--- src/rtl/matrix_loader.sv ---
// matrix_loader: feed stage for the matrix coprocessor.
// Streams 8-bit elements in over a valid/ready handshake and writes two
// MAX_DIM x MAX_DIM operand matrices (A, then B) row-major into the
// coprocessor memory. Locations outside the active n x n window are
// zero-filled, so every load issues 2*MAX_DIM*MAX_DIM writes.
//
// Ports
//   clk       clock, all logic on posedge
//   reset_n   synchronous active-low reset
//   start     load request, sampled only while idle
//   tamanho   active dimension n (1..MAX_DIM), sampled with start
//   in_data   element value
//   in_valid  in_data is valid
//   in_ready  element accepted when in_valid & in_ready (combinational)
//   wr_en     memory write strobe
//   wr_sel    0 = matrix A, 1 = matrix B
//   wr_addr   row*MAX_DIM + col
//   wr_data   value to write
//   busy      load in progress
//   done      pulse coincident with the final write of B
//   err       pulse when start arrives with an out-of-range tamanho
module matrix_loader #(
    parameter int unsigned DATA_W  = 8,
    parameter int unsigned MAX_DIM = 5,
    parameter int unsigned ADDR_W  = 5
) (
    input  logic              clk,
    input  logic              reset_n,
    input  logic              start,
    input  logic [2:0]        tamanho,
    input  logic [DATA_W-1:0] in_data,
    input  logic              in_valid,
    output logic              in_ready,
    output logic              wr_en,
    output logic              wr_sel,
    output logic [ADDR_W-1:0] wr_addr,
    output logic [DATA_W-1:0] wr_data,
    output logic              busy,
    output logic              done,
    output logic              err
);

    localparam int unsigned CNT_W = (MAX_DIM > 1) ? $clog2(MAX_DIM) : 1;
    localparam int unsigned DIM_W = 3;
    localparam logic [CNT_W-1:0] LAST_POS = CNT_W'(MAX_DIM - 1);

    typedef enum logic [1:0] {
        S_IDLE   = 2'd0,
        S_LOAD_A = 2'd1,
        S_LOAD_B = 2'd2
    } state_t;

    state_t             state_q,   state_d;
    logic [CNT_W-1:0]   row_q,     row_d;
    logic [CNT_W-1:0]   col_q,     col_d;
    logic [DIM_W-1:0]   n_q,       n_d;
    logic               wr_en_q,   wr_en_d;
    logic               wr_sel_q,  wr_sel_d;
    logic [ADDR_W-1:0]  wr_addr_q, wr_addr_d;
    logic [DATA_W-1:0]  wr_data_q, wr_data_d;
    logic               busy_q,    busy_d;
    logic               done_q,    done_d;
    logic               err_q,     err_d;

    logic loading_c;
    logic in_window_c;
    logic advance_c;
    logic last_pos_c;
    logic dim_ok_c;

    // Position decode shared by the handshake and the next-state logic.
    always_comb begin
        loading_c   = (state_q == S_LOAD_A) || (state_q == S_LOAD_B);
        in_window_c = (32'(row_q) < 32'(n_q)) && (32'(col_q) < 32'(n_q));
        // Out-of-window positions never wait for the stream.
        advance_c   = loading_c && (!in_window_c || in_valid);
        last_pos_c  = (row_q == LAST_POS) && (col_q == LAST_POS);
        dim_ok_c    = (tamanho != '0) && (32'(tamanho) <= MAX_DIM);
    end

    assign in_ready = loading_c && in_window_c;

    // Next-state, position counters and write-port staging.
    always_comb begin
        state_d   = state_q;
        row_d     = row_q;
        col_d     = col_q;
        n_d       = n_q;
        wr_en_d   = 1'b0;
        wr_sel_d  = wr_sel_q;
        wr_addr_d = wr_addr_q;
        wr_data_d = wr_data_q;
        busy_d    = busy_q;
        done_d    = 1'b0;
        err_d     = 1'b0;

        case (state_q)
            S_IDLE: begin
                if (start) begin
                    if (dim_ok_c) begin
                        n_d     = tamanho;
                        row_d   = '0;
                        col_d   = '0;
                        busy_d  = 1'b1;
                        state_d = S_LOAD_A;
                    end else begin
                        err_d = 1'b1;
                    end
                end
            end

            S_LOAD_A, S_LOAD_B: begin
                if (advance_c) begin
                    wr_en_d   = 1'b1;
                    wr_sel_d  = (state_q == S_LOAD_B);
                    wr_addr_d = ADDR_W'(32'(row_q) * MAX_DIM + 32'(col_q));
                    wr_data_d = in_window_c ? in_data : '0;

                    if (last_pos_c) begin
                        row_d = '0;
                        col_d = '0;
                        if (state_q == S_LOAD_A) begin
                            state_d = S_LOAD_B;
                        end else begin
                            state_d = S_IDLE;
                            busy_d  = 1'b0;
                            done_d  = 1'b1;
                        end
                    end else if (col_q == LAST_POS) begin
                        col_d = '0;
                        row_d = row_q + CNT_W'(1);
                    end else begin
                        col_d = col_q + CNT_W'(1);
                    end
                end
            end

            default: begin
                state_d = S_IDLE;
                busy_d  = 1'b0;
            end
        endcase
    end

    // State and output registers with synchronous reset.
    always_ff @(posedge clk) begin
        if (!reset_n) begin
            state_q   <= S_IDLE;
            row_q     <= '0;
            col_q     <= '0;
            n_q       <= '0;
            wr_en_q   <= 1'b0;
            wr_sel_q  <= 1'b0;
            wr_addr_q <= '0;
            wr_data_q <= '0;
            busy_q    <= 1'b0;
            done_q    <= 1'b0;
            err_q     <= 1'b0;
        end else begin
            state_q   <= state_d;
            row_q     <= row_d;
            col_q     <= col_d;
            n_q       <= n_d;
            wr_en_q   <= wr_en_d;
            wr_sel_q  <= wr_sel_d;
            wr_addr_q <= wr_addr_d;
            wr_data_q <= wr_data_d;
            busy_q    <= busy_d;
            done_q    <= done_d;
            err_q     <= err_d;
        end
    end

    assign wr_en   = wr_en_q;
    assign wr_sel  = wr_sel_q;
    assign wr_addr = wr_addr_q;
    assign wr_data = wr_data_q;
    assign busy    = busy_q;
    assign done    = done_q;
    assign err     = err_q;

endmodule

--- config.mk ---
export PLATFORM = ihp-sg13g2
export DESIGN_NAME = matrix_loader
export DESIGN_NICKNAME = d
export VERILOG_FILES = /design/src/rtl/matrix_loader.sv
export SDC_FILE = /design/constraint.sdc
export NUM_CORES = 1
export LEC_CHECK = 0
export ABC_AREA = 0
export BUFFER_PORTS_ARGS = -buffer_cell sg13g2_buf_2
export CORE_ASPECT_RATIO = 0.9
export CORE_MARGIN = 20
export CORE_UTILIZATION = 52
export DETAILED_ROUTE_END_ITERATION = 6
export PLACE_DENSITY = 0.77
export RECOVER_POWER = 50
export SLEW_MARGIN = 20
export SYNTH_ARGS = -nofsm -noshare
export SYNTH_HDL_FRONTEND = slang
export SYNTH_SLANG_ARGS = --single-unit
--- constraint.sdc ---
create_clock -name clk -period 1.2 [get_ports clk]
set_clock_uncertainty 0.15 [all_clocks]
set_input_delay 0.24 -clock clk [delete_from_list [all_inputs] [get_ports clk]]
set_output_delay 0.24 -clock clk [all_outputs]
set_load 0.01 [all_outputs]
==> flow_summary_export.csv, run 1 <==
group,metric,value,unit
run_status,status,"finished with violations",
run_status,violations,"negative setup slack",
cells_and_area,final_cells,361,
placed_design,detailedPlacementHpwl,5850,um
setup_path,crit_fanout,5,
clocking,insertion_delay,0.22,ns
die,floorplan.initialDensity,56.7,%
global_route,largest_net_degree_at_the_start_of_global_routing,9,
clocking,cts-root-to-sink-buffers,2,
detailed_routing,post_route_wl,7600,um
detailed_routing,detail_route.vias_per_cell,5.47,
detailed_routing,total_via_count_in_the_routed_design,1973,
setup_path,worst_path_max_delay_cell,"sg13g2_dfrbpq_2",
sta,slew_viol_final,0,
placed_design,routabilityCongestion,0.481,
power,powerDensity,488,nW/um2
logic_synthesis,yosys.area.top_type_share,40.6,%
clocking,cts_inserted_buffers,9,
placed_design,dpl-instance-area,4290,um2
die,design.portCount,34,
detailed_routing,metal2_length,4150,um
logic_synthesis,synth_top_flop_cell,"sg13g2_dfrbpq_1",
sta,worst_slew_pin_slew,0.218,ns
die,core_area,6170,um2
sta,post-route-worst-setup-slack,-0.250,ns
logic_synthesis,ys_seq_area_share,40.6,%
min_path,worstHoldPathType,"input port to flip-flop",
clocking,tritoncts,"done",
logic_synthesis,synth.top_cells.by_area,"sg13g2_dfrbpq_1, sg13g2_o21ai_1, sg13g2_a21oi_1, sg13g2_nand3_1, sg13g2_nand2_1",
global_route,grt_antenna_before_repair,0,
sta,final_layout_setup_total_negative_slack,-3.99,ns
global_route,wire_length_of_the_first_global_routing_pass,12000,um
die,floorplan.tapcells,0,
sta,pins_over_their_fanout_limit,0,
clocking,clock_tree.root_cell,"sg13g2_buf_4",
detailed_routing,wl_per_cell,21.1,um
die,die_h,118,um
detailed_routing,drt-pass1-iter-count,4,
logic_synthesis,post_synthesis_cell_area,3500,um2
sta,setup_viol_count_final,26,
cells_and_area,layout.nets,372,
global_route,grt_overflow,0,
detailed_routing,drtAntennaViolNets,0,
clocking,cts_htree_levels,3,
sta,hold-worst-slack,0.0398,ns
cells_and_area,drive_above_1_share,22.7,%
global_route,grt.total_usage,7.21,%
setup_path,worst-endpoint-arrival,1.06,ns
cells_and_area,layout.cells.most_common_list,"sg13g2_buf_1, sg13g2_buf_2, sg13g2_tiehi",
cells_and_area,postLayoutCoreUtil,76.9,%
detailed_routing,detail_route.iter0.violations,99,
setup_path,worstSetupStartpointType,"flip-flop",
logic_synthesis,synth_cells,232,
setup_path,worstPathCellList,"nor2b_2, o21ai_1, buf_1, a221oi_1, buf_2, buf_8",
setup_path,criticalPathCategory,"flip-flop to primary output",
die,placement_rows,19,
clocking,clkSlewWorstSetupHoldPaths,0.04,ns
die,die_x,126,um
setup_path,cp.required,0.81,ns
sta,finalHoldViolCount,0,
detailed_routing,metal3RoutedLength,3190,um
clocking,cts.sinks,29,
cells_and_area,layout.cells.most_common,"sg13g2_buf_1",
placed_design,port_buffers,33,
power,power_leakage,124,nW
placed_design,dp.cells,340,
logic_synthesis,netlist-cell-type-count,33,
power,worst_vdd_rail_ir_drop,4.11,mV
global_route,first_global_vias,1951,
setup_path,worstSetupEndpointType,"primary output",
die,die_area,14900,um2
logic_synthesis,cell_type_with_the_highest_aggregate_area_in_the_netlist,"sg13g2_dfrbpq_1",
logic_synthesis,synth_area_per_cell,15.1,um2
sta,rsz0062_at_grt,"true",
sta,normalized_max_slew_margin,91.3,%
logic_synthesis,postSynthRegisterBits,29,
cells_and_area,number_of_diodes_added_for_antenna_fixing,0,
detailed_routing,remaining_design_rule_violation_count,0,
cells_and_area,areaGrowthSynthToFinish,35.7,%
detailed_routing,routed-wl-metal4,247,um
sta,layout_min_cycle_time,1.45,ns
logic_synthesis,yosys_warning_total,1,
sta,final_min_period_over_clock_period,121,%
placed_design,pre_cts_ws,-0.175,ns
sta,fmax,0.690,GHz
flow_run,maximum_capacitance_violations,0,
setup_path,critical-path-max-stage-delay,0.20,ns
power,post_layout_total_power,2.32,mW
cells_and_area,design_area,4750,um2
-- where the power goes --
| group | internal (mW) | switching (mW) |
|---|---|---|
| clock network | 0.309 | 0.253 |
| logic | 0.179 | 0.194 |
| registers | 1.36 | 0.0166 |
| total | 1.85 | 0.463 |
-- Yosys cell counts (5+ instances only) --
| cell | number |
|---|---|
| sg13g2_nor4_1 | 5 |
| sg13g2_nor2_1 | 13 |
| sg13g2_a21o_1 | 5 |
| sg13g2_inv_1 | 14 |
| sg13g2_nor3_1 | 9 |
| sg13g2_nand3_1 | 15 |
| sg13g2_dfrbpq_1 | 29 |
| sg13g2_nand2_1 | 17 |
| sg13g2_and2_1 | 7 |
| sg13g2_nand2b_1 | 8 |
| sg13g2_nor2b_1 | 9 |
| sg13g2_buf_1 | 11 |
| sg13g2_o21ai_1 | 27 |
| sg13g2_a21oi_1 | 16 |
-- registers in the layout, summed over array words and instances, names as in the netlist --
register  flops
col_q         3
n_q           3
busy          1
wr_sel        1
row_q         3
done          1
err           1
wr_addr       5
state_q       2
wr_en         1
wr_data       8
-- critical path, delay by kind of cell, from the launching register on --
| kind | cells | cell delay, ns |
|---|---|---|
| AOI/OAI and AO/OA | 2 | 0.23 |
| buffers and inverters | 3 | 0.30 |
| DFF | 1 | 0.20 |
| and+or+nand+nor | 1 | 0.11 |
-- cell families (layout without fill, tap and decap cells) --
kind of cell	Yosys count	in the layout	share of synthesized area, %
buf+inv	35	136	11.0
compound gates	54	54	15.3
simple gates	101	101	27.5
other cells	1	29	0.207
flops	29	29	40.6
mux	4	4	2.07
xor+xnor	8	8	3.32
-- area by class of cell --
class                           count  area, um2
Clock buffer                       12        152
Inverter                           14       76.2
Fill cell                         264       1420
Timing Repair Buffer              107       1090
Tie cell                           29        210
Multi-Input combinational cell    167       1770
Clock inverter                      3       16.3
Sequential cell                    29       1430
-- path summary, 6_finish.rpt --
kind / from / endpoint / slack (ns) / cells after the start
max: n_q[1] / in_ready / -0.25 / 6
min reg2reg: wr_data[3] / wr_data[3] / 0.15 / 2
max reg2reg: n_q[1] / col_q[0] / -0.24 / 9
min: in_data[4] / wr_data[4] / 0.04 / 3
-- routing by layer --
layer | part of all wire, % | global-route usage [%]
Metal2 | 55 | 18.8
Metal3 | 42 | 11.0
Metal4 | 3.2 | 0
Metal5 | 0.28 | 0
-- repair_timing --
action | 4_1_cts | 5_1_grt
setup buffers | 5 | 2
pin swaps | 16 | 9
endpoints found under the setup margin | 28 | 29
gates resized for setup | 24 | 12
hold buffers | 0 | 0
cloned | 0 | 0
hold endpoints to repair | 0 | 0
(Power assumes the default switching activity.)
==> run 2: changes to the inputs <==
- CORE_UTILIZATION: 52 -> 57
- PLACE_DENSITY: 0.77 -> 0.8
- clock period: 1.2 -> 1.6 ns (I/O delays scaled with it)
==> flow_summary_export.csv, run 2 (synthesis results as in run 1) <==
group,metric,value,unit
clocking,cts-root-to-sink-buffers,2,
power,powerDensity,404,nW/um2
global_route,grt_overflow,0,
cells_and_area,number_of_diodes_added_for_antenna_fixing,0,
cells_and_area,largest_register_ffs,8,
global_route,wire_length_of_the_first_global_routing_pass,10900,um
cells_and_area,layout.nets,333,
sta,final_layout_setup_total_negative_slack,0,ns
detailed_routing,remaining_design_rule_violation_count,0,
cells_and_area,layout.cells.most_common_list,"sg13g2_buf_1, sg13g2_dfrbpq_1, sg13g2_tiehi",
cells_and_area,areaGrowthSynthToFinish,15.8,%
cells_and_area,drive_above_1_share,9.40,%
setup_path,criticalPathCategory,"flip-flop to flip-flop",
die,core_area,5580,um2
placed_design,port_buffers,33,
min_path,hold-path-cell-count,3,
setup_path,worstSetupEndpointType,"flip-flop",
global_route,grt_antenna_before_repair,0,
clocking,cts_inserted_buffers,9,
die,die_x,123,um
flow_run,maximum_capacitance_violations,0,
clocking,insertion_delay,0.22,ns
sta,rsz0062_at_grt,"false",
placed_design,detailedPlacementHpwl,5260,um
setup_path,r2r_depth,7,
detailed_routing,detail_route.vias_per_cell,5.77,
setup_path,cp.required,1.55,ns
global_route,largest_net_degree_at_the_start_of_global_routing,9,
global_route,first_global_vias,1815,
power,worst_vdd_rail_ir_drop,3.66,mV
setup_path,worstPathCellList,"nor2b_1, o21ai_1, a221oi_1, buf_2, buf_1, nor3_1, a21o_1",
clocking,cts.sinks,29,
clocking,cts_htree_levels,3,
die,die_area,14000,um2
detailed_routing,drtAntennaViolNets,0,
sta,slew_viol_final,0,
global_route,grt.total_usage,7.05,%
die,floorplan.initialDensity,62.7,%
detailed_routing,post_route_wl,6950,um
clocking,tritoncts,"done",
cells_and_area,layout.cells.most_common,"sg13g2_buf_1",
sta,layout_min_cycle_time,1.50,ns
clocking,clock_tree.root_cell,"sg13g2_buf_4",
detailed_routing,detail_route.iter0.violations,103,
clocking,cts.repair_timing.setup_buffer_count,0,
clocking,cts_hold_buf,0,
detailed_routing,drt-pass1-iter-count,4,
setup_path,crit_fanout,6,
sta,normalized_max_slew_margin,87.5,%
sta,finalHoldViolCount,0,
detailed_routing,wl_per_cell,21.8,um
setup_path,worstSetupStartpointType,"flip-flop",
detailed_routing,total_via_count_in_the_routed_design,1842,
run_status,status,"completed",
min_path,worstHoldPathType,"input port to flip-flop",
clocking,clkSlewWorstSetupHoldPaths,0.04,ns
power,power_leakage,111,nW
sta,fmax,0.667,GHz
die,die_h,114,um
die,design.portCount,34,
die,placement_rows,18,
setup_path,worst-endpoint-arrival,1.45,ns
sta,worst_slew_pin_slew,0.314,ns
setup_path,worst_path_max_delay_cell,"sg13g2_a221oi_1",
sta,final_min_period_over_clock_period,93.6,%
placed_design,routabilityCongestion,0.485,
clocking,post_cts_resize_count,0,
sta,pins_over_their_fanout_limit,0,
sta,hold-worst-slack,0.115,ns
sta,setup_viol_count_final,0,
setup_path,critical-path-max-stage-delay,0.28,ns
die,floorplan.tapcells,0,
run 2: cell type report:
type | instances | area [um2]
clock inverters | 3 | 16.3
repair buffers | 68 | 523
clock buffers | 9 | 131
fillers | 282 | 1530
tie cells | 29 | 210
flip-flops and latches | 29 | 1420
inverters | 14 | 76.2
multi-input cells | 167 | 1680
run 2: metrics by stage:
stage                     total power [mW]  utilization, %  cell area, um2  setup slack [ns]  cells
after floorplan                       1.21               -            3700             0.312    260
after global placement                1.25            70.1            3910             0.147    302
after detailed placement              1.25            70.1            3910            0.0744    302
after CTS                             1.64            72.7            4060            0.0647    314
after global routing                  1.70            72.6            4050           0.00941    319
final                                 1.64            72.6            4050             0.102    319
run 2: where the power goes:
part | internal [mW] | switching (mW) | total (mW)
combinational | 0.0793 | 0.127 | 0.206
clock | 0.211 | 0.185 | 0.396
sequential | 1.02 | 0.0128 | 1.03
total | 1.31 | 0.325 | 1.64
run 2: layer usage:
layer | vias to the layer above | GRT usage, % | wire length, um
Metal5 | - | 0 | 24
Metal4 | 3 | 0.211 | 301
Metal3 | 46 | 10.9 | 3010
Metal2 | 827 | 18.3 | 3610
Metal1 | 966 | - | -
run 2: worst max-delay path: cells and delay by family (launching register included):
kind / cells / cell delay [ns]
flip-flops: 1 / 0.21
AND/OR/NAND/NOR: 2 / 0.20
AO/OA/AOI/OAI: 3 / 0.51
buffers and inverters: 2 / 0.32
run 2: worst paths after layout:
path | to | from | slack [ns]
max | wr_addr[4] | n_q[1] | 0.10
min | wr_data[1] | in_data[1] | 0.12
max reg2reg | wr_addr[4] | n_q[1] | 0.10
min reg2reg | wr_data[2] | wr_data[2] | 0.15
==> run 3: changes to the inputs <==
- REMOVE_ABC_BUFFERS: default -> 1
==> flow_summary_export.csv, run 3 (synthesis results as in run 1) <==
group,metric,value,unit
clocking,insertion_delay,0.22,ns
sta,setup_viol_count_final,0,
setup_path,cp.required,1.13,ns
sta,final_min_period_over_clock_period,93.0,%
die,floorplan.initialDensity,62.7,%
detailed_routing,post_route_wl,6520,um
setup_path,worstSetupStartpointType,"flip-flop",
setup_path,criticalPathCategory,"flip-flop to primary output",
detailed_routing,remaining_design_rule_violation_count,0,
die,design.portCount,34,
cells_and_area,layout.cells.most_common,"sg13g2_buf_1",
min_path,worstHoldPathType,"input port to flip-flop",
power,power_leakage,108,nW
sta,slew_viol_final,0,
cells_and_area,areaGrowthSynthToFinish,15.4,%
cells_and_area,drive_above_1_share,9.52,%
cells_and_area,filler_cell_count,299,
die,placement_rows,18,
die,core_area,5580,um2
sta,normalized_max_slew_margin,88.0,%
sta,pins_over_their_fanout_limit,0,
sta,worst_slew_pin_slew,0.302,ns
setup_path,worst-endpoint-arrival,1.02,ns
clocking,cts_inserted_buffers,9,
die,die_h,114,um
power,worst_vdd_rail_ir_drop,2.33,mV
sta,fmax,0.672,GHz
cells_and_area,layout.nets,329,
die,die_area,14000,um2
setup_path,crit_buf_inv,1,
setup_path,critical-path-max-stage-delay,0.21,ns
detailed_routing,detail_route.iter0.violations,152,
sta,finalHoldViolCount,0,
die,floorplan.tapcells,0,
cells_and_area,postLayoutCoreUtil,72.3,%
clocking,cts-root-to-sink-buffers,2,
global_route,largest_net_degree_at_the_start_of_global_routing,9,
cells_and_area,final_cells,315,
clocking,cts.sinks,29,
die,die_x,123,um
detailed_routing,wl_per_cell,20.7,um
cells_and_area,number_of_diodes_added_for_antenna_fixing,0,
detailed_routing,total_via_count_in_the_routed_design,1803,
power,powerDensity,402,nW/um2
clocking,cts_hold_buf,0,
setup_path,worstPathCellList,"nor2b_1, o21ai_1, a221oi_1, buf_2",
setup_path,worstSetupEndpointType,"primary output",
global_route,grt.total_usage,6.71,%
global_route,grt_antenna_before_repair,0,
setup_path,crit_fanout,5,
sta,layout_min_cycle_time,1.49,ns
setup_path,cpLargestDelayFamily,"compound AO/OA/AOI/OAI gates",
run_status,status,"completed",
setup_path,worst_path_max_delay_cell,"sg13g2_dfrbpq_1",
global_route,grt_overflow,0,
cells_and_area,layout.cells.most_common_list,"sg13g2_buf_1, sg13g2_dfrbpq_1, sg13g2_tiehi",
sta,final_layout_setup_total_negative_slack,0,ns
global_route,first_global_vias,1818,
placed_design,detailedPlacementHpwl,4960,um
placed_design,routabilityCongestion,0.526,
clocking,cts_htree_levels,3,
clocking,clock_tree.root_cell,"sg13g2_buf_4",
clocking,tritoncts,"done",
placed_design,port_buffers,33,
detailed_routing,drtAntennaViolNets,0,
cells_and_area,largest_register_ffs,8,
sta,rsz0062_at_grt,"false",
global_route,wire_length_of_the_first_global_routing_pass,10400,um
detailed_routing,drt-pass1-iter-count,4,
detailed_routing,detail_route.vias_per_cell,5.72,
placed_design,dp.cells,298,
clocking,clkSlewWorstSetupHoldPaths,0.03,ns
flow_run,maximum_capacitance_violations,0,
-- run 3: cell count changes in the layout (fill, tap and decap cells not counted), sizes merged --
cell  delta
buf      -4
-- run 3: worst paths after layout --
check | startpoint | endpoint | slack (ns) | cells past startpoint
worst max-delay path | n_q[1] | in_ready | 0.11 | 4
worst max register to register | col_q[1] | row_q[1] | 0.12 | 7
worst min register to register | wr_data[4] | wr_data[4] | 0.15 | 2
worst min-delay path | in_data[1] | wr_data[1] | 0.11 | 3
-- run 3: layout make-up --
| type | count | area [um2] | area share (%) |
|---|---|---|---|
| sequential | 29 | 1420 | 35.2 |
| timing repair buffer | 64 | 508 | 12.6 |
| multi-input combinational | 167 | 1680 | 41.5 |
| tie | 29 | 210 | 5.21 |
| clock buffer | 9 | 131 | 3.23 |
| inverter | 14 | 76.2 | 1.89 |
| clock inverter | 3 | 16.3 | 0.404 |
-- run 3: repair_timing --
item	CTS	global route
setup endpoints to repair	0	7
resized for setup	0	0
setup buffers	0	5
-- run 3: routing by layer --
layer | GRT usage, % | part of all wire, % | vias to the layer above | wire, um
Metal4 | 0 | 3.7 | 0 | 243
Metal2 | 16.9 | 50 | 794 | 3240
Metal1 | - | - | 956 | -
Metal3 | 10.8 | 47 | 53 | 3030
Metal5 | 0 | 0 | - | 0
-- run 3: worst register-to-register path: cells and delay by family, from the launching register on --
family,cells,stage delay (ns)
AO/OA/AOI/OAI,2,0.33
buffers and inverters,2,0.27
flip-flops,1,0.24
multiplexers,1,0.19
AND/OR/NAND/NOR,2,0.18
-- run 3: power by group --
group	switching (mW)	total [mW]	internal, mW
clock network	0.174	0.385	0.211
registers	0.0148	1.04	1.02
logic	0.122	0.202	0.0801
total	0.311	1.62	1.31
-- run 3: stage by stage --
stage / power [mW] / instance area, um2 / hold WS [ns] / setup WS, ns
CTS: 1.63 / 4050 / 0.109 / 0.0350
global placement: 1.24 / 3900 / 0.137 / 0.128
global route: 1.69 / 4040 / 0.111 / 0.0116
detailed placement: 1.25 / 3900 / 0.140 / 0.0707
finish: 1.62 / 4040 / 0.115 / 0.111
floorplan: 1.17 / 3390 / 0.133 / -0.240
